The PDK used here is ASAP7 with modified .lib files: the timing, capacitance and power values were changed, while the .lef, .gds and wire RC files are unchanged. All results below are for the modified .lib, and differ from what the original PDK gives.

**config.mk**
```make
export PLATFORM = asap7
export DESIGN_NAME = instr_fetch_unit
export DESIGN_NICKNAME = d
export VERILOG_FILES = /design/src/rtl/instr_fetch_unit.sv
export SDC_FILE = /design/constraint.sdc
export NUM_CORES = 1
export LEC_CHECK = 0
export BUFFER_PORTS_ARGS = -buffer_cell BUFx2_ASAP7_75t_R
export CORE_MARGIN = 1
export CORE_UTILIZATION = 41
export CORNER = WC
export DETAILED_ROUTE_END_ITERATION = 10
export GPL_TIMING_DRIVEN = 0
export PLACE_DENSITY = 0.75
export SYNTH_ARGS = -nofsm -noshare
export SYNTH_HDL_FRONTEND = slang
export SYNTH_SLANG_ARGS = --single-unit
export WC_NLDM_LIB_FILES = /design/modified/asap7sc7p5t_AO_RVT_SS_nldm_211120.lib /design/modified/asap7sc7p5t_INVBUF_RVT_SS_nldm_220122.lib /design/modified/asap7sc7p5t_OA_RVT_SS_nldm_211120.lib /design/modified/asap7sc7p5t_SIMPLE_RVT_SS_nldm_211120.lib /design/modified/asap7sc7p5t_SEQ_RVT_SS_nldm_220123.lib
```
**constraint.sdc**
```tcl
# times in ps, capacitances in fF
create_clock -name clk -period 390 [get_ports clk]
set_input_delay 0 -clock clk [delete_from_list [all_inputs] [get_ports clk]]
set_output_delay 0 -clock clk [all_outputs]
set_load 2 [all_outputs]
```
**src/rtl/instr_fetch_unit.sv**
```systemverilog
// RV32I fetch stage: drives a 1-cycle-latency instruction memory, buffers up to two
// returned words with their PCs, and hands them to decode over valid/ready.
`timescale 1ns/1ps

module instr_fetch_unit #(
    parameter logic [31:0] RESET_PC = 32'h0000_0000,
    parameter int unsigned DEPTH    = 2
) (
    input  logic        clk,
    input  logic        rst,

    output logic [31:0] imem_addr,
    output logic        imem_renable,
    input  logic [31:0] imem_rdata,

    input  logic        redirect_valid,
    input  logic [31:0] redirect_pc,

    output logic        if_valid,
    input  logic        if_ready,
    output logic [31:0] if_instr,
    output logic [31:0] if_pc
);

    localparam logic [2:0] DEPTH_L = 3'(DEPTH);

    typedef struct packed {
        logic [31:0] pc;
        logic [31:0] instr;
    } fetch_entry_t;

    logic [31:0]  pc_q;
    logic         req_q;
    logic [31:0]  req_pc_q;
    fetch_entry_t buf_q [2];
    logic         rd_ptr_q;
    logic         wr_ptr_q;
    logic [1:0]   count_q;

    logic         pop;
    logic         push;
    logic [2:0]   occupancy;

    // NOTE: every signal driven here gets a default first, so no path leaves one
    // unassigned and no latch is inferred.
    always_comb begin
        imem_addr    = pc_q;
        if_valid     = 1'b0;
        if_pc        = 32'h0;
        if_instr     = 32'h0;
        pop          = 1'b0;
        push         = 1'b0;
        occupancy    = 3'd0;
        imem_renable = 1'b0;

        if (!rst && count_q != 2'd0) begin
            if_pc    = buf_q[rd_ptr_q].pc;
            if_instr = buf_q[rd_ptr_q].instr;
        end

        if_valid = !rst && !redirect_valid && (count_q != 2'd0);
        pop      = if_valid && if_ready;
        push     = req_q && !redirect_valid;

        // Words already buffered plus the one in flight, minus the one leaving now,
        // must leave room for the word a new request would return.
        occupancy    = {1'b0, count_q} + {2'b00, req_q} - {2'b00, pop};
        imem_renable = !rst && !redirect_valid && (occupancy < DEPTH_L);
    end

    // NOTE: sequential state uses non-blocking assignments so every register
    // samples the pre-edge values, independent of statement order.
    always_ff @(posedge clk) begin
        if (rst) begin
            pc_q     <= RESET_PC;
            req_q    <= 1'b0;
            req_pc_q <= RESET_PC;
            count_q  <= 2'd0;
            rd_ptr_q <= 1'b0;
            wr_ptr_q <= 1'b0;
        end else if (redirect_valid) begin
            // In-flight data is dropped by clearing req_q; the target is re-fetched next cycle.
            pc_q     <= redirect_pc & ~32'h3;
            req_q    <= 1'b0;
            count_q  <= 2'd0;
            rd_ptr_q <= 1'b0;
            wr_ptr_q <= 1'b0;
        end else begin
            if (imem_renable) begin
                req_q    <= 1'b1;
                req_pc_q <= pc_q;
                pc_q     <= pc_q + 32'd4;
            end else begin
                req_q <= 1'b0;
            end

            if (push) begin
                wr_ptr_q <= ~wr_ptr_q;
            end
            if (pop) begin
                rd_ptr_q <= ~rd_ptr_q;
            end
            count_q <= count_q + {1'b0, push} - {1'b0, pop};
        end
    end

    // NOTE: buffer storage is not reset; count_q alone decides which entries are live.
    always_ff @(posedge clk) begin
        if (!rst && push) begin
            buf_q[wr_ptr_q] <= '{pc: req_pc_q, instr: imem_rdata};
        end
    end

endmodule

```
**asap7_excerpts/config.mk**
```make
# Excerpt of asap7/config.mk
# A value set with ?= is a default, which the design's own settings replace.
export DONT_USE_CELLS          = *x1p*_ASAP7* *xp*_ASAP7*
export DONT_USE_CELLS          += SDF* ICG*
export MIN_ROUTING_LAYER       ?= M2
export MIN_CLK_ROUTING_LAYER   ?= M4
export MAX_ROUTING_LAYER       ?= M7
```
**asap7_excerpts/tech.lef**
```lef
# Excerpt of asap7/lef/asap7_tech_1x_201209.lef
LAYER M1
  TYPE ROUTING ;
  DIRECTION VERTICAL ;
  PITCH 0.036 ;
  WIDTH 0.018 ;
END M1
LAYER M2
  TYPE ROUTING ;
  DIRECTION HORIZONTAL ;
  WIDTH 0.018 ;
  PITCH 0.045 0.036 ;
END M2
LAYER M3
  TYPE ROUTING ;
  DIRECTION VERTICAL ;
  PITCH 0.036 ;
  WIDTH 0.018 ;
END M3
LAYER M4
  TYPE ROUTING ;
  DIRECTION HORIZONTAL ;
  PITCH 0.048 ;
  WIDTH 0.024 ;
END M4
LAYER M5
  TYPE ROUTING ;
  DIRECTION VERTICAL ;
  PITCH 0.048 ;
  WIDTH 0.024 ;
END M5
LAYER M6
  TYPE ROUTING ;
  DIRECTION HORIZONTAL ;
  PITCH 0.064 ;
  WIDTH 0.032 ;
END M6
LAYER M7
  TYPE ROUTING ;
  DIRECTION VERTICAL ;
  PITCH 0.064 ;
  WIDTH 0.032 ;
  TYPE ROUTING ;
  DIRECTION VERTICAL ;
END M7
# Excerpt of asap7/lef/asap7sc7p5t_28_R_1x_220121a.lef
SITE asap7sc7p5t
  CLASS CORE ;
  SIZE 0.054 BY 0.270 ;
END asap7sc7p5t
```
**asap7_excerpts/setRC.tcl**
```tcl
# Excerpt of asap7/setRC.tcl
# kohm/um and fF/um, for estimates until the routed wires are extracted.
set_layer_rc -layer M2 -resistance 4.62311E-02 -capacitance 1.84542E-01
set_layer_rc -layer M3 -resistance 3.63251E-02 -capacitance 1.53955E-01
set_layer_rc -layer M4 -resistance 2.03083E-02 -capacitance 1.89434E-01
set_layer_rc -layer M5 -resistance 1.93005E-02 -capacitance 1.71593E-01
set_layer_rc -layer M6 -resistance 1.18619E-02 -capacitance 1.76146E-01
set_layer_rc -layer M7 -resistance 1.25311E-02 -capacitance 1.47030E-01
set_wire_rc -signal -resistance 3.23151E-02 -capacitance 1.73323E-01
set_wire_rc -clock -resistance 5.13971E-02 -capacitance 1.44549E-01
```
**asap7_excerpts/modified/cells.lib**
```liberty
/* modified .lib: these are not the original PDK's values */
/* An excerpt, not the whole library; the values are the modified ones that the flow read. Cells:
   for some kinds of gate, the type with the most instances after synthesis of the first run. Some
   cells of the worst setup path after layout of the first run are included. Some of that path's
   arcs have their delay table, with only the index points near the path's slews and loads. Of an
   arc's conditions, only those that set its delay on the path are kept. The other tables are
   samples, cut to their first index points. All files have the units and conditions of the first.
   Other cells, attributes and tables are omitted. */
/* /design/modified/asap7sc7p5t_AO_RVT_SS_nldm_211120.lib (modified) */
library (asap7sc7p5t_AO_RVT_SS_nldm_211120) {
  delay_model : table_lookup;
  capacitive_load_unit (1,ff);
  leakage_power_unit : "1pW";
  time_unit : "1ps";
  voltage_unit : "1V";
  input_threshold_pct_fall : 50;
  input_threshold_pct_rise : 50;
  nom_voltage : 0.63;
  output_threshold_pct_fall : 50;
  output_threshold_pct_rise : 50;
  slew_lower_threshold_pct_fall : 10;
  slew_lower_threshold_pct_rise : 10;
  slew_upper_threshold_pct_fall : 90;
  slew_upper_threshold_pct_rise : 90;
  lu_table_template (delay_template_7x7_x1) {
    variable_1 : input_net_transition;
    variable_2 : total_output_net_capacitance;
  }
  cell (AO21x1_ASAP7_75t_R) {
    area : 0.08748;
    leakage_power () {
      value : 1691.3;
    }
    pin (Y) {
      direction : output;
      function : "(A1 * A2) + (B)";
      timing () {
        related_pin : "A1";
        timing_sense : positive_unate;
        timing_type : combinational;
        cell_rise (delay_template_7x7_x1) {
          index_1 ("5, 10, 20");
          index_2 ("0.72, 1.44, 2.88");
          values ( \
            "18.1525, 22.0152, 29.1319", \
            "19.0814, 22.9464, 30.0621", \
            "20.8781, 24.7179, 31.8358" \
          );
        }
      }
    }
    pin (A1) {
      direction : input;
      capacitance : 0.730599;
    }
    pin (A2) {
      direction : input;
      capacitance : 0.750118;
    }
    pin (B) {
      direction : input;
      capacitance : 0.75138;
    }
  }
}
/* /design/modified/asap7sc7p5t_INVBUF_RVT_SS_nldm_220122.lib (modified) */
library (asap7sc7p5t_INVBUF_RVT_SS_nldm_211120) {
  lu_table_template (delay_template_7x7_x1) {
    variable_1 : input_net_transition;
    variable_2 : total_output_net_capacitance;
  }
  cell (BUFx2_ASAP7_75t_R) {
    area : 0.0729;
    leakage_power () {
      value : 2734.55;
    }
    pin (Y) {
      direction : output;
      function : "A";
    }
    pin (A) {
      direction : input;
      capacitance : 0.51663;
    }
  }
  cell (BUFx6f_ASAP7_75t_R) {
    area : 0.1458;
    pin (Y) {
      direction : output;
      function : "A";
      timing () {
        related_pin : "A";
        timing_sense : positive_unate;
        timing_type : combinational;
        cell_fall (delay_template_7x7_x1) {
          index_1 ("20, 40");
          index_2 ("2.88, 5.76, 11.52");
          values ( \
            "21.03, 23.5005, 27.6218", \
            "26.0528, 28.5402, 32.6399" \
          );
        }
      }
    }
    pin (A) {
      direction : input;
      capacitance : 1.14162;
    }
  }
  cell (INVx1_ASAP7_75t_R) {
    area : 0.04374;
    leakage_power () {
      value : 940.52;
    }
    pin (Y) {
      direction : output;
      function : "!A";
      timing () {
        related_pin : "A";
        timing_sense : negative_unate;
        timing_type : combinational;
        cell_rise (delay_template_7x7_x1) {
          index_1 ("5, 10");
          index_2 ("0.72, 1.44, 2.88");
          values ( \
            "6.55778, 9.65138, 15.7599", \
            "7.72563, 10.8406, 16.9561" \
          );
        }
      }
    }
    pin (A) {
      direction : input;
      capacitance : 0.567191;
    }
  }
}
/* /design/modified/asap7sc7p5t_OA_RVT_SS_nldm_211120.lib (modified) */
library (asap7sc7p5t_OA_RVT_SS_nldm_211120) {
  lu_table_template (delay_template_7x7_x1) {
    variable_1 : input_net_transition;
    variable_2 : total_output_net_capacitance;
  }
  power_lut_template (power_template_7x7_x1) {
    variable_1 : input_transition_time;
    variable_2 : total_output_net_capacitance;
  }
  cell (OA211x2_ASAP7_75t_R) {
    area : 0.11664;
    leakage_power () {
      value : 2985.48;
    }
    pin (Y) {
      direction : output;
      function : "(A1 * B * C) + (A2 * B * C)";
      timing () {
        related_pin : "A2";
        timing_sense : positive_unate;
        timing_type : combinational;
        cell_fall (delay_template_7x7_x1) {
          index_1 ("5, 10, 20");
          index_2 ("1.44, 2.88");
          values ( \
            "43.7994, 49.3085", \
            "45.0059, 50.51", \
            "47.2075, 52.6986" \
          );
        }
      }
      internal_power () {
        related_pin : "C";
        when : "(!A1 * A2 * B)";
        rise_power (power_template_7x7_x1) {
          index_1 ("5, 10");
          index_2 ("1.44, 2.88, 5.76");
          values ( \
            "0.246589, 0.253051, 0.262239", \
            "0.245429, 0.25191, 0.261184" \
          );
        }
      }
    }
    pin (A1) {
      direction : input;
      capacitance : 0.647101;
    }
    pin (A2) {
      direction : input;
      capacitance : 0.688406;
    }
    pin (B) {
      direction : input;
      capacitance : 0.521867;
    }
    pin (C) {
      direction : input;
      capacitance : 0.536473;
    }
  }
}
/* /design/modified/asap7sc7p5t_SIMPLE_RVT_SS_nldm_211120.lib (modified) */
library (asap7sc7p5t_SIMPLE_RVT_SS_nldm_211120) {
  lu_table_template (delay_template_7x7_x1) {
    variable_1 : input_net_transition;
    variable_2 : total_output_net_capacitance;
  }
  power_lut_template (power_template_7x7_x1) {
    variable_1 : input_transition_time;
    variable_2 : total_output_net_capacitance;
  }
  cell (AND2x2_ASAP7_75t_R) {
    area : 0.08748;
    leakage_power () {
      value : 4178.15;
    }
    pin (Y) {
      direction : output;
      function : "(A * B)";
      timing () {
        related_pin : "A";
        timing_sense : positive_unate;
        timing_type : combinational;
        cell_rise (delay_template_7x7_x1) {
          index_1 ("5, 10, 20");
          index_2 ("1.44, 2.88");
          values ( \
            "15.8657, 19.0469", \
            "16.6652, 19.8449", \
            "18.134, 21.3037" \
          );
        }
      }
    }
    pin (A) {
      direction : input;
      capacitance : 0.434071;
    }
    pin (B) {
      direction : input;
      capacitance : 0.475676;
    }
  }
  cell (NAND2x1_ASAP7_75t_R) {
    area : 0.08748;
    leakage_power () {
      value : 1244.28;
    }
    pin (Y) {
      direction : output;
      function : "(!A) + (!B)";
      timing () {
        related_pin : "A";
        timing_sense : negative_unate;
        timing_type : combinational;
        cell_rise (delay_template_7x7_x1) {
          index_1 ("5, 10, 20");
          index_2 ("0.72, 1.44, 2.88");
          values ( \
            "12.3789, 16.3041, 23.989", \
            "13.7386, 17.6975, 25.4143", \
            "16.6642, 20.5991, 28.3162" \
          );
        }
      }
      internal_power () {
        related_pin : "B";
        rise_power (power_template_7x7_x1) {
          index_1 ("5, 10");
          index_2 ("0.72, 1.44, 2.88");
          values ( \
            "0.171866, 0.177241, 0.181152", \
            "0.164807, 0.171538, 0.1762" \
          );
        }
      }
    }
    pin (A) {
      direction : input;
      capacitance : 1.10063;
    }
    pin (B) {
      direction : input;
      capacitance : 1.10009;
    }
  }
  cell (NOR2x1_ASAP7_75t_R) {
    area : 0.08748;
    leakage_power () {
      value : 1798.86;
    }
    pin (Y) {
      direction : output;
      function : "(!A * !B)";
      timing () {
        related_pin : "A";
        timing_sense : negative_unate;
        timing_type : combinational;
        cell_rise (delay_template_7x7_x1) {
          index_1 ("5, 10, 20");
          index_2 ("0.72, 1.44");
          values ( \
            "10.8769, 14.5039", \
            "12.1499, 15.8039", \
            "14.3537, 18.035" \
          );
        }
      }
    }
    pin (A) {
      direction : input;
      capacitance : 1.17526;
    }
    pin (B) {
      direction : input;
      capacitance : 1.19457;
    }
  }
  cell (OR3x1_ASAP7_75t_R) {
    area : 0.08748;
    leakage_power () {
      value : 1598.31;
    }
    pin (Y) {
      direction : output;
      function : "(A) + (B) + (C)";
    }
    pin (A) {
      direction : input;
      capacitance : 0.664507;
    }
    pin (B) {
      direction : input;
      capacitance : 0.618193;
    }
    pin (C) {
      direction : input;
      capacitance : 0.618823;
    }
  }
  cell (OR4x2_ASAP7_75t_R) {
    area : 0.11664;
    pin (Y) {
      direction : output;
      function : "(A) + (B) + (C) + (D)";
      timing () {
        related_pin : "A";
        timing_sense : positive_unate;
        timing_type : combinational;
        cell_fall (delay_template_7x7_x1) {
          index_1 ("5, 10, 20, 40");
          index_2 ("1.44, 2.88");
          values ( \
            "50.5819, 56.3869", \
            "51.0306, 56.8238", \
            "52.372, 58.1697", \
            "55.9236, 61.7082" \
          );
        }
      }
    }
    pin (A) {
      direction : input;
      capacitance : 0.66841;
    }
    pin (B) {
      direction : input;
      capacitance : 0.614399;
    }
    pin (C) {
      direction : input;
      capacitance : 0.611529;
    }
    pin (D) {
      direction : input;
      capacitance : 0.633175;
    }
  }
  cell (TIELOx1_ASAP7_75t_R) {
    area : 0.04374;
    leakage_power () {
      value : 2.52047;
    }
    pin (L) {
      direction : output;
      function : "0";
    }
  }
  cell (XNOR2x1_ASAP7_75t_R) {
    area : 0.17496;
    pin (Y) {
      direction : output;
      function : "(A * B) + (!A * !B)";
      timing () {
        related_pin : "B";
        timing_sense : positive_unate;
        timing_type : combinational;
        when : "A";
        cell_fall (delay_template_7x7_x1) {
          index_1 ("10, 20, 40");
          index_2 ("0.72, 1.44");
          values ( \
            "19.1715, 21.8009", \
            "21.7062, 24.3385", \
            "26.3731, 28.9808" \
          );
        }
      }
    }
    pin (A) {
      direction : input;
      capacitance : 1.71351;
    }
    pin (B) {
      direction : input;
      capacitance : 1.72436;
    }
  }
  cell (XNOR2x2_ASAP7_75t_R) {
    area : 0.16038;
    leakage_power () {
      value : 6231.92;
    }
    pin (Y) {
      direction : output;
      function : "(A * B) + (!A * !B)";
    }
    pin (A) {
      direction : input;
      capacitance : 1.10969;
    }
    pin (B) {
      direction : input;
      capacitance : 1.05631;
    }
  }
}
/* /design/modified/asap7sc7p5t_SEQ_RVT_SS_nldm_220123.lib (modified) */
library (asap7sc7p5t_SEQ_RVT_SS_nldm_220123) {
  lu_table_template (delay_template_7x7) {
    variable_1 : input_net_transition;
    variable_2 : total_output_net_capacitance;
  }
  power_lut_template (passive_power_template_7x1) {
    variable_1 : input_transition_time;
  }
  cell (DFFHQNx1_ASAP7_75t_R) {
    area : 0.2916;
    leakage_power () {
      value : 3494.55;
    }
    pin (QN) {
      direction : output;
      function : "IQN";
      timing () {
        related_pin : "CLK";
        timing_sense : non_unate;
        timing_type : rising_edge;
        cell_fall (delay_template_7x7) {
          index_1 ("20, 40");
          index_2 ("0.72, 1.44");
          values ( \
            "63.2188, 70.2771", \
            "69.0256, 76.0805" \
          );
        }
      }
    }
    pin (CLK) {
      direction : input;
      capacitance : 0.540432;
      internal_power () {
        when : "(!D * !QN)";
        fall_power (passive_power_template_7x1) {
          index_1 ("5, 10");
          values ( \
            "0.658901, 0.655831" \
          );
        }
      }
    }
    pin (D) {
      direction : input;
      capacitance : 0.634918;
    }
    ff (IQN,IQNN) {
      clocked_on : "CLK";
      next_state : "!D";
    }
  }
}
```
(results with the modified .lib)
* Cells and area after synthesis of the first run, for the excerpt's cell types
Cells by type:
- DFFHQNx1 | number 190, total area 55.404 µm²
- NAND2x1 | number 149, total area 13.035 µm²
- INVx1 | number 123, total area 5.380 µm²
- OA211x2 | number 89, total area 10.381 µm²
- AO21x1 | number 88, total area 7.698 µm²
- BUFx2 | number 82, total area 5.978 µm²
- AND2x2 | number 47, total area 4.112 µm²
- NOR2x1 | number 39, total area 3.412 µm²
- OR3x1 | number 16, total area 1.400 µm²
- XNOR2x2 | number 9, total area 1.443 µm²
- BUFx6f | number 3, total area 0.437 µm²
- XNOR2x1 | number 2, total area 0.350 µm²
- OR4x2 | number 1, total area 0.117 µm²
- TIELOx1 | number 1, total area 0.044 µm²
- other types (15) | number 164, total area 17.729 µm²
- total | number 1003, total area 126.919 µm²

* Cell delays on the worst setup path of the routed design of the first run
Extracted parasitics: loads include the wires, and delays are computed at the effective capacitance, not at the whole load.
Launch: path type reg2reg, clock arrival at the launching flip-flop 90.5 ps
Arcs:
- DFFHQNx1 | arc CLK -> QN, edge in and out rise -> fall, wire delay to the input 0.0 ps, slew at the input 22.4 ps, output load 1.20 fF, cell delay 68.6 ps
- BUFx6f | arc A -> Y, edge in and out fall -> fall, wire delay to the input 0.1 ps, slew at the input 31.1 ps, output load 6.78 fF, cell delay 26.9 ps
- OR4x1 | arc A -> Y, edge in and out fall -> fall, wire delay to the input 0.2 ps, slew at the input 14.1 ps, output load 1.50 fF, cell delay 45.9 ps
- BUFx6f | arc A -> Y, edge in and out fall -> fall, wire delay to the input 0.2 ps, slew at the input 24.5 ps, output load 8.02 fF, cell delay 25.7 ps
- OR4x2 | arc A -> Y, edge in and out fall -> fall, wire delay to the input 1.5 ps, slew at the input 16.9 ps, output load 2.70 fF, cell delay 56.9 ps
- BUFx6f | arc A -> Y, edge in and out fall -> fall, wire delay to the input 0.3 ps, slew at the input 27.7 ps, output load 5.65 fF, cell delay 24.7 ps
- OR2x2 | arc A -> Y, edge in and out fall -> fall, wire delay to the input 1.4 ps, slew at the input 13.9 ps, output load 4.40 fF, cell delay 37.4 ps
- XNOR2x1 | arc B -> Y, edge in and out fall -> fall, wire delay to the input 0.6 ps, slew at the input 27.0 ps, output load 0.87 fF, cell delay 23.9 ps
- OA211x2 | arc A2 -> Y, edge in and out fall -> fall, wire delay to the input 0.1 ps, slew at the input 13.7 ps, output load 0.57 fF, cell delay 42.5 ps
- BUFx2 | arc A -> Y, edge in and out fall -> fall, wire delay to the input 0.0 ps, slew at the input 17.9 ps, output load 0.80 fF, cell delay 22.0 ps
At the end point: arrival time 469.4 ps, required time 474.3 ps, slack 4.9 ps

(results with the modified .lib)
==> flow_summary.yaml, run 1 <==
setup_path:
  worstSetupStartpoint: "imem_addr[2]$_SDFFE_PP0P_"
  path_max_fanout: 9
  crit_chain: "BUFx6f > OR4x1 > BUFx6f > OR4x2 > BUFx6f > OR2x2 > XNOR2x1 > OA211x2 > BUFx2"
  critPathRequiredTime_ps: 474
  crit_slowest_cell: "DFFHQNx1"
  path_delay_family: "simple AND/OR/NAND/NOR gates"
  cp_common_cell: "BUFx6f"
  cpPeakStageDelay_ps: 69
  critPathArrivalTime_ps: 469
  worst-path-buf-inv: 4
  rrSetupSlack_ps: 5
  critPathKind: "reg2reg"
  end_kind: "register"
  reg2reg_from: "imem_addr[2]$_SDFFE_PP0P_"
  cp-start-kind: "register"
clock_network:
  ctsLongestPathBuffers: 2
  worst_skew_pair.late_latency_ps: 91
  clock-root-buffer: "BUFx4"
  clock_sinks: 190
  clk_pin_slew_ps: 22
  htreeDepth: 4
  numCtsBuffers: 17
  cts_tree: "done"
place:
  placed_cells: 1291
  place_worst_setup_slack_ps: -9.36
  hpwl_um: 2070
  portBuffers: 157
  gp_congestion: 0.525
  dpl_cell_area_um2: 142
drt:
  firstDrtPassIters: 4
  routed_wl_um: 3050
  antenna_left: 0
  dr_wl_m3_um: 1530
  wl_m4_um: 278
  via_per_inst: 6.59
  m2_length_um: 1160
  routedWlPerCell_um: 1.91
  drt_iter0_drc: 212
  vias: 10600
  drc: 0
run:
  maxCapViolations: 0
min_path:
  hp-start: "imem_rdata[12]"
  hold_path.class: "in2reg"
pwr:
  p_leak_nw: 2960
  ir_worst_vdd_mv: 3.70
  p_total_mw: 1.77
  p_per_area_nw_per_um2: 10500
sta:
  fin_crit_ps: 385
  hold_viol: 0
  slew_headroom_pct: 70.2
  worstMarginPinSlew_ps: 95.3
  finalSetupTns_ps: 0
  setup_viol: 0
  grt_setup_unrepaired: "true"
  clock.fmax_mhz: 2600
  final_max_slew_viol_count: 0
  fin_skew_ps: 7.47
  setup_ws_ps: 4.92
  post-route-period-util_pct: 98.7
layout:
  final_cell_mix: "BUFx2, DFFHQNx1, NAND2x1"
  instances_no_fill: 1603
  fillers: 1480
  area_delta_synth_final_pct: 33.2
  n_antenna_cell: 0
  final_area_um2: 169
  final_common_cell: "BUFx2"
  fin_nets: 1530
  drive_gt1_share_pct: 52.9
synthesis:
  ys.warnings.count: 1
  synth_area_um2: 127
  syn_area_per_cell_um2: 0.127
  synth_area_leaders: "DFFHQNx1, NAND2x1, OA211x2, AO21x1, OA21x2"
  async_flop_share_pct: 0
  yosys.area.top_type: "DFFHQNx1"
  ys.flop_type: "DFFHQNx1"
  synth_top_area_share_pct: 43.7
  ys_seq_elements: 190
  synth_cell_type_count: 29
  syn_inst: 1003
  seq_area_frac_synth_pct: 43.7
floorplanning:
  start_util_pct: 41.9
  rows: 64
  ioPinCount: 166
  die_x_um: 19.6
  die_h_um: 19.6
  die-area_um2: 384
  coreArea_um2: 303
grt:
  grt_pass1_vias: 9818
  grt_max_degree: 20
  grt.total_usage_pct: 9.51
  gr-total-overflow: 0
  grt_pass1_wl_um: 4740
status:
  outcome: "complete, no violations"
==> worst min-delay path: cells and delay by family <==
family / cells / cell delay [ps]
buffers and inverters: 4 / 75
AOI/OAI and AO/OA: 1 / 19
and+or+nand+nor: 1 / 16
==> metrics by stage <==
stage / utilization [%] / hold slack [ps]
detailed placement: 46.9 / 26.1
global placement: 46.9 / 25.7
CTS: 55.3 / -15.5
floorplan: - / 6.65
global route: 55.7 / 0.202
finish: 55.7 / 4.15
==> state kept, by name, indices dropped and copies added, names as in the netlist, named ones only <==
| register | cells |
|---|---|
| wr_ptr_q | 1 |
| count_q | 2 |
| req_pc_q | 30 |
| rd_ptr_q | 1 |
| req_q | 1 |
| imem_addr | 30 |
| buf_q | 124 |
==> repair_timing <==
item / CTS / global route
setup buffers: 1 / 4
endpoints found under the hold margin: 104 / 11
pin swaps: 1 / 2
setup endpoints to repair: 3 / 4
hold buffers: 265 / 11
gates resized for setup: 4 / 5
==> final cells by class <==
type / instances / area (um^2) / share of cell area [%]
Buffer: 86 / 6.62 / 3.92
Clock buffer: 18 / 3.47 / 2.05
Clock inverter: 14 / 2.73 / 1.61
Inverter: 124 / 5.44 / 3.22
Multi-Input combinational cell: 601 / 59.5 / 35.2
Sequential cell: 190 / 55.4 / 32.8
Tap cell: 128 / 3.73 / 2.21
Tie cell: 4 / 0.175 / 0.104
Timing Repair Buffer: 438 / 32.0 / 18.9
==> routing by layer <==
layer  track usage, %  share of wire [%]
M7                  0                  0
M4               2.80                9.1
M6                  0                  0
M3               20.3                 50
M2               20.7                 38
M5               2.20                2.8
==> cells in the mapped netlist, types with 4 or more instances <==
cell	n
AND2x2	47
AND3x1	12
AO21x1	88
AO221x1	4
AO22x1	8
AO32x1	18
AOI21x1	16
BUFx2	82
DFFHQNx1	190
INVx1	123
NAND2x1	149
NOR2x1	39
OA211x2	89
OA21x2	62
OAI21x1	10
OR2x2	10
OR3x1	16
OR4x1	14
XNOR2x2	9
==> power breakdown <==
part / switching, mW / internal, mW / leakage (nW)
Sequential: 0.0514 / 0.820 / 602
Combinational: 0.115 / 0.244 / 2200
Clock: 0.221 / 0.320 / 155
==> cell families (layout without fill, tap and decap cells) <==
logic type | after synthesis | after routing | synth area share (%)
compound gates | 299 | 299 | 25.0
xor+xnor | 13 | 13 | 1.67
buf+inv | 211 | 680 | 9.48
flops | 190 | 190 | 43.7
other cells | 1 | 4 | 0.0345
simple gates | 289 | 289 | 20.1
==> final timing paths <==
path,endpoint,cells after the start
worst max-delay path,imem_addr[24]$_SDFFE_PP0P_,9
worst min-delay path,buf_q[1][12]$_DFFE_PP_,6
worst max register to register,imem_addr[24]$_SDFFE_PP0P_,9
worst min register to register,buf_q[0][48]$_DFFE_PP_,1
(Power assumes the default switching activity.)
==> run 2, diff against run 1 <==
- ABC_AREA: not set -> 1
- PLACE_DENSITY: 0.75 -> 0.74
(results with the modified .lib)
==> run 2 against run 1 <==
Critical path depth increased by 3. Via count grew 7.0%. Total power up 2.9%. Sequential cell count did not move. Worst hold slack improved by 1.6 ps. Register-to-register slack gained 9.6 ps. Global-route usage is 0.22 points higher. Die area grew 12%. Non-clock buffer count increased by 29. Wire length increased by 11%.
==> flow_summary.yaml, run 2 <==
floorplanning:
  coreArea_um2: 342
  ioPinCount: 166
  die-area_um2: 429
  die_x_um: 20.7
  rows: 68
  die_h_um: 20.7
  start_util_pct: 41.9
sta:
  clock.fmax_mhz: 2660
  setup_ws_ps: 14.5
  grt_setup_unrepaired: "false"
  setup_viol: 0
  slew_headroom_pct: 67.3
  worstMarginPinSlew_ps: 105
  final_max_slew_viol_count: 0
  fin_skew_ps: 8.57
  post-route-period-util_pct: 96.3
  hold_viol: 0
  fin_crit_ps: 375
  finalSetupTns_ps: 0
drt:
  routedWlPerCell_um: 1.90
  firstDrtPassIters: 4
  routed_wl_um: 3400
  via_per_inst: 6.34
  vias: 11300
  antenna_left: 0
  top_layer: "M5"
  m2_length_um: 1300
  drc: 0
  drt_iter0_drc: 117
  dr_wl_m3_um: 1680
  wl_m4_um: 345
pwr:
  p_per_area_nw_per_um2: 9730
  p_total_mw: 1.83
  p_leak_nw: 3140
  ir_worst_vdd_mv: 4.41
synthesis:
  synthSimpleGateAreaFrac_pct: 25.7
  synth_area_leaders: "DFFHQNx1, AOI21x1, NOR2x1, AO21x1, NAND2x1"
  yosys.area.top_type: "DFFHQNx1"
  seq_area_frac_synth_pct: 38.6
  syn_inst: 1143
  synth_cell_type_count: 26
  async_flop_share_pct: 0
  synth_top_area_share_pct: 38.6
  synth-compound-area-share_pct: 24.7
  netlist_top_cells_count: "NOR2x1, AOI21x1, DFFHQNx1, INVx1, AO21x1"
  synth.most_common_cell: "NOR2x1"
  synth_comb_area_leader: "simple AND/OR/NAND/NOR gates"
  ys_seq_elements: 190
  ys.warnings.count: 1
  synth_area_um2: 143
  syn_area_per_cell_um2: 0.126
  synthXorXnorAreaFrac_pct: 2.13
  synth_fa_ha_area_share_pct: 0
  ys.flop_type: "DFFHQNx1"
status:
  outcome: "complete, no violations"
setup_path:
  reg2reg_from: "count_q[0]$_SDFF_PP0_"
  ff2ff_path_depth: 12
  cp_common_cell: "AOI21x1"
  worstReg2RegEnd: "imem_addr[9]$_SDFFE_PP0P_"
  crit_slowest_cell: "DFFHQNx1"
  cpPeakStageDelay_ps: 68
  cp-start-kind: "register"
  crit_chain: "BUFx6f > NAND2x2 > AND3x4 > XNOR2x1 > AOI21x1 > BUFx2 > AOI21x1 > BUFx6f > BUFx12f > NAND2x2 > AOI21x1 > BUFx2"
  rrSetupSlack_ps: 15
  critPathRequiredTime_ps: 465
  path_max_fanout: 10
  end_kind: "register"
  critPathArrivalTime_ps: 451
  critPathKind: "reg2reg"
layout:
  fin_nets: 1703
  largest_register_ffs: 124
  n_antenna_cell: 0
  area_delta_synth_final_pct: 30.8
  fin_util_pct: 54.9
  fillers: 1628
  largest-register: "buf_q"
  final_cell_mix: "BUFx2, NOR2x1, AOI21x1"
  drive_gt1_share_pct: 43.8
  multi_input_area_um2: 75.5
  final_common_cell: "BUFx2"
  seqCellArea_um2: 55.4
clock_network:
  clock_sinks: 190
  clock-root-buffer: "BUFx4"
  numCtsBuffers: 17
  cts_tree: "done"
  htreeDepth: 4
  ctsLongestPathBuffers: 2
  worst_skew_pair.late_latency_ps: 92
  clk_pin_slew_ps: 21
grt:
  grt_pass1_vias: 10800
  grt_pass1_wl_um: 5430
  gr-total-overflow: 0
  grt.total_usage_pct: 9.73
  grt_max_degree: 18
min_path:
  hp-start: "redirect_pc[27]"
  hold_path.class: "in2reg"
  hold_path_end: "imem_addr[27]$_SDFFE_PP0P_"
  whs_path_depth: 7
place:
  hpwl_um: 2310
  gp_congestion: 0.579
  portBuffers: 157
  place_worst_setup_slack_ps: 35.9
run:
  maxCapViolations: 0
-- run 2: cell types whose count changed after synthesis, moves of 14 or more --
cell,delta
OR3x1,-16
NOR2x1,+178
INVx1,-14
OA21x2,-57
AOI21x1,+175
BUFx2,-21
AO32x1,-18
XOR2x2,+14
AND3x1,+14
NAND2x1,-67
OR4x1,-14
AND2x2,+18
OA211x2,-57
-- run 2: how the worst max path moves through the flow --
stage	startpoint	to	slack (ps)	cells after the start
after detailed placement	count_q[1]$_SDFF_PP0_	imem_addr[7]$_SDFFE_PP0P_	36	9
after global routing	count_q[0]$_SDFF_PP0_	imem_addr[9]$_SDFFE_PP0P_	1	12
final	count_q[0]$_SDFF_PP0_	imem_addr[9]$_SDFFE_PP0P_	15	12
after CTS	count_q[0]$_SDFF_PP0_	imem_renable	-9	9
after floorplan	count_q[1]$_SDFF_PP0_	req_pc_q[9]$_SDFFE_PP0P_	62	9
after global placement	count_q[1]$_SDFF_PP0_	imem_addr[7]$_SDFFE_PP0P_	36	9
-- run 2: kinds of logic (layout without fill, tap and decap cells) --
logic type,count (synthesis),in the layout
other,1,4
AOI/OAI and AO/OA,329,329
DFF,190,190
and+or+nand+nor,411,411
xor gates and xnor gates,19,19
buffers and inverters,193,694
-- run 2: power breakdown --
group	switching, mW	total [mW]	internal [mW]
registers	0.0553	0.886	0.830
clock network	0.206	0.514	0.308
logic	0.175	0.426	0.249
-- run 2: metal layers --
| metal | up-vias | global-route usage, % |
|---|---|---|
| M4 | 81 | 3.21 |
| M2 | 5999 | 22.4 |
| M6 | 0 | 0 |
| M1 | 4626 | - |
| M7 | - | 0 |
| M5 | 0 | 1.72 |
| M3 | 602 | 19.9 |
-- run 2: metrics by stage --
| stage | hold slack [ps] | area [um^2] | cells |
|---|---|---|---|
| global route | 0.163 | 188 | 1783 |
| detailed placement | 28.9 | 159 | 1439 |
| global placement | 28.7 | 159 | 1439 |
| finish | 5.77 | 188 | 1783 |
| floorplan | 7.95 | 144 | 1146 |
| CTS | -55.7 | 186 | 1766 |
-- run 2: area by class of cell --
type,instances,area share [%]
Buffer,82,4.06
Clock buffer,18,1.85
Clock inverter,13,1.27
Inverter,110,2.58
Multi-Input combinational cell,759,40.2
Sequential cell,190,29.5
Tap cell,136,2.11
Tie cell,4,0.0932
Timing Repair Buffer,471,18.3
-- run 2: timing repair --
| action | CTS | global route |
|---|---|---|
| setup buffers | 1 | 3 |
| pin swaps | 0 | 2 |
| resized for setup | 2 | 3 |
| gates cloned | 0 | 0 |
| hold buffers | 295 | 15 |
| endpoints found under the hold margin | 129 | 14 |
| endpoints found under the setup margin | 31 | 21 |
-- run 2: worst max-delay path: cells and delay by family (launching register included) --
kind | cells | cell delay (ps)
AOI/OAI and AO/OA | 3 | 56
xor gates and xnor gates | 1 | 27
buffers and inverters | 5 | 137
DFF | 1 | 68
and+or+nand+nor | 3 | 63
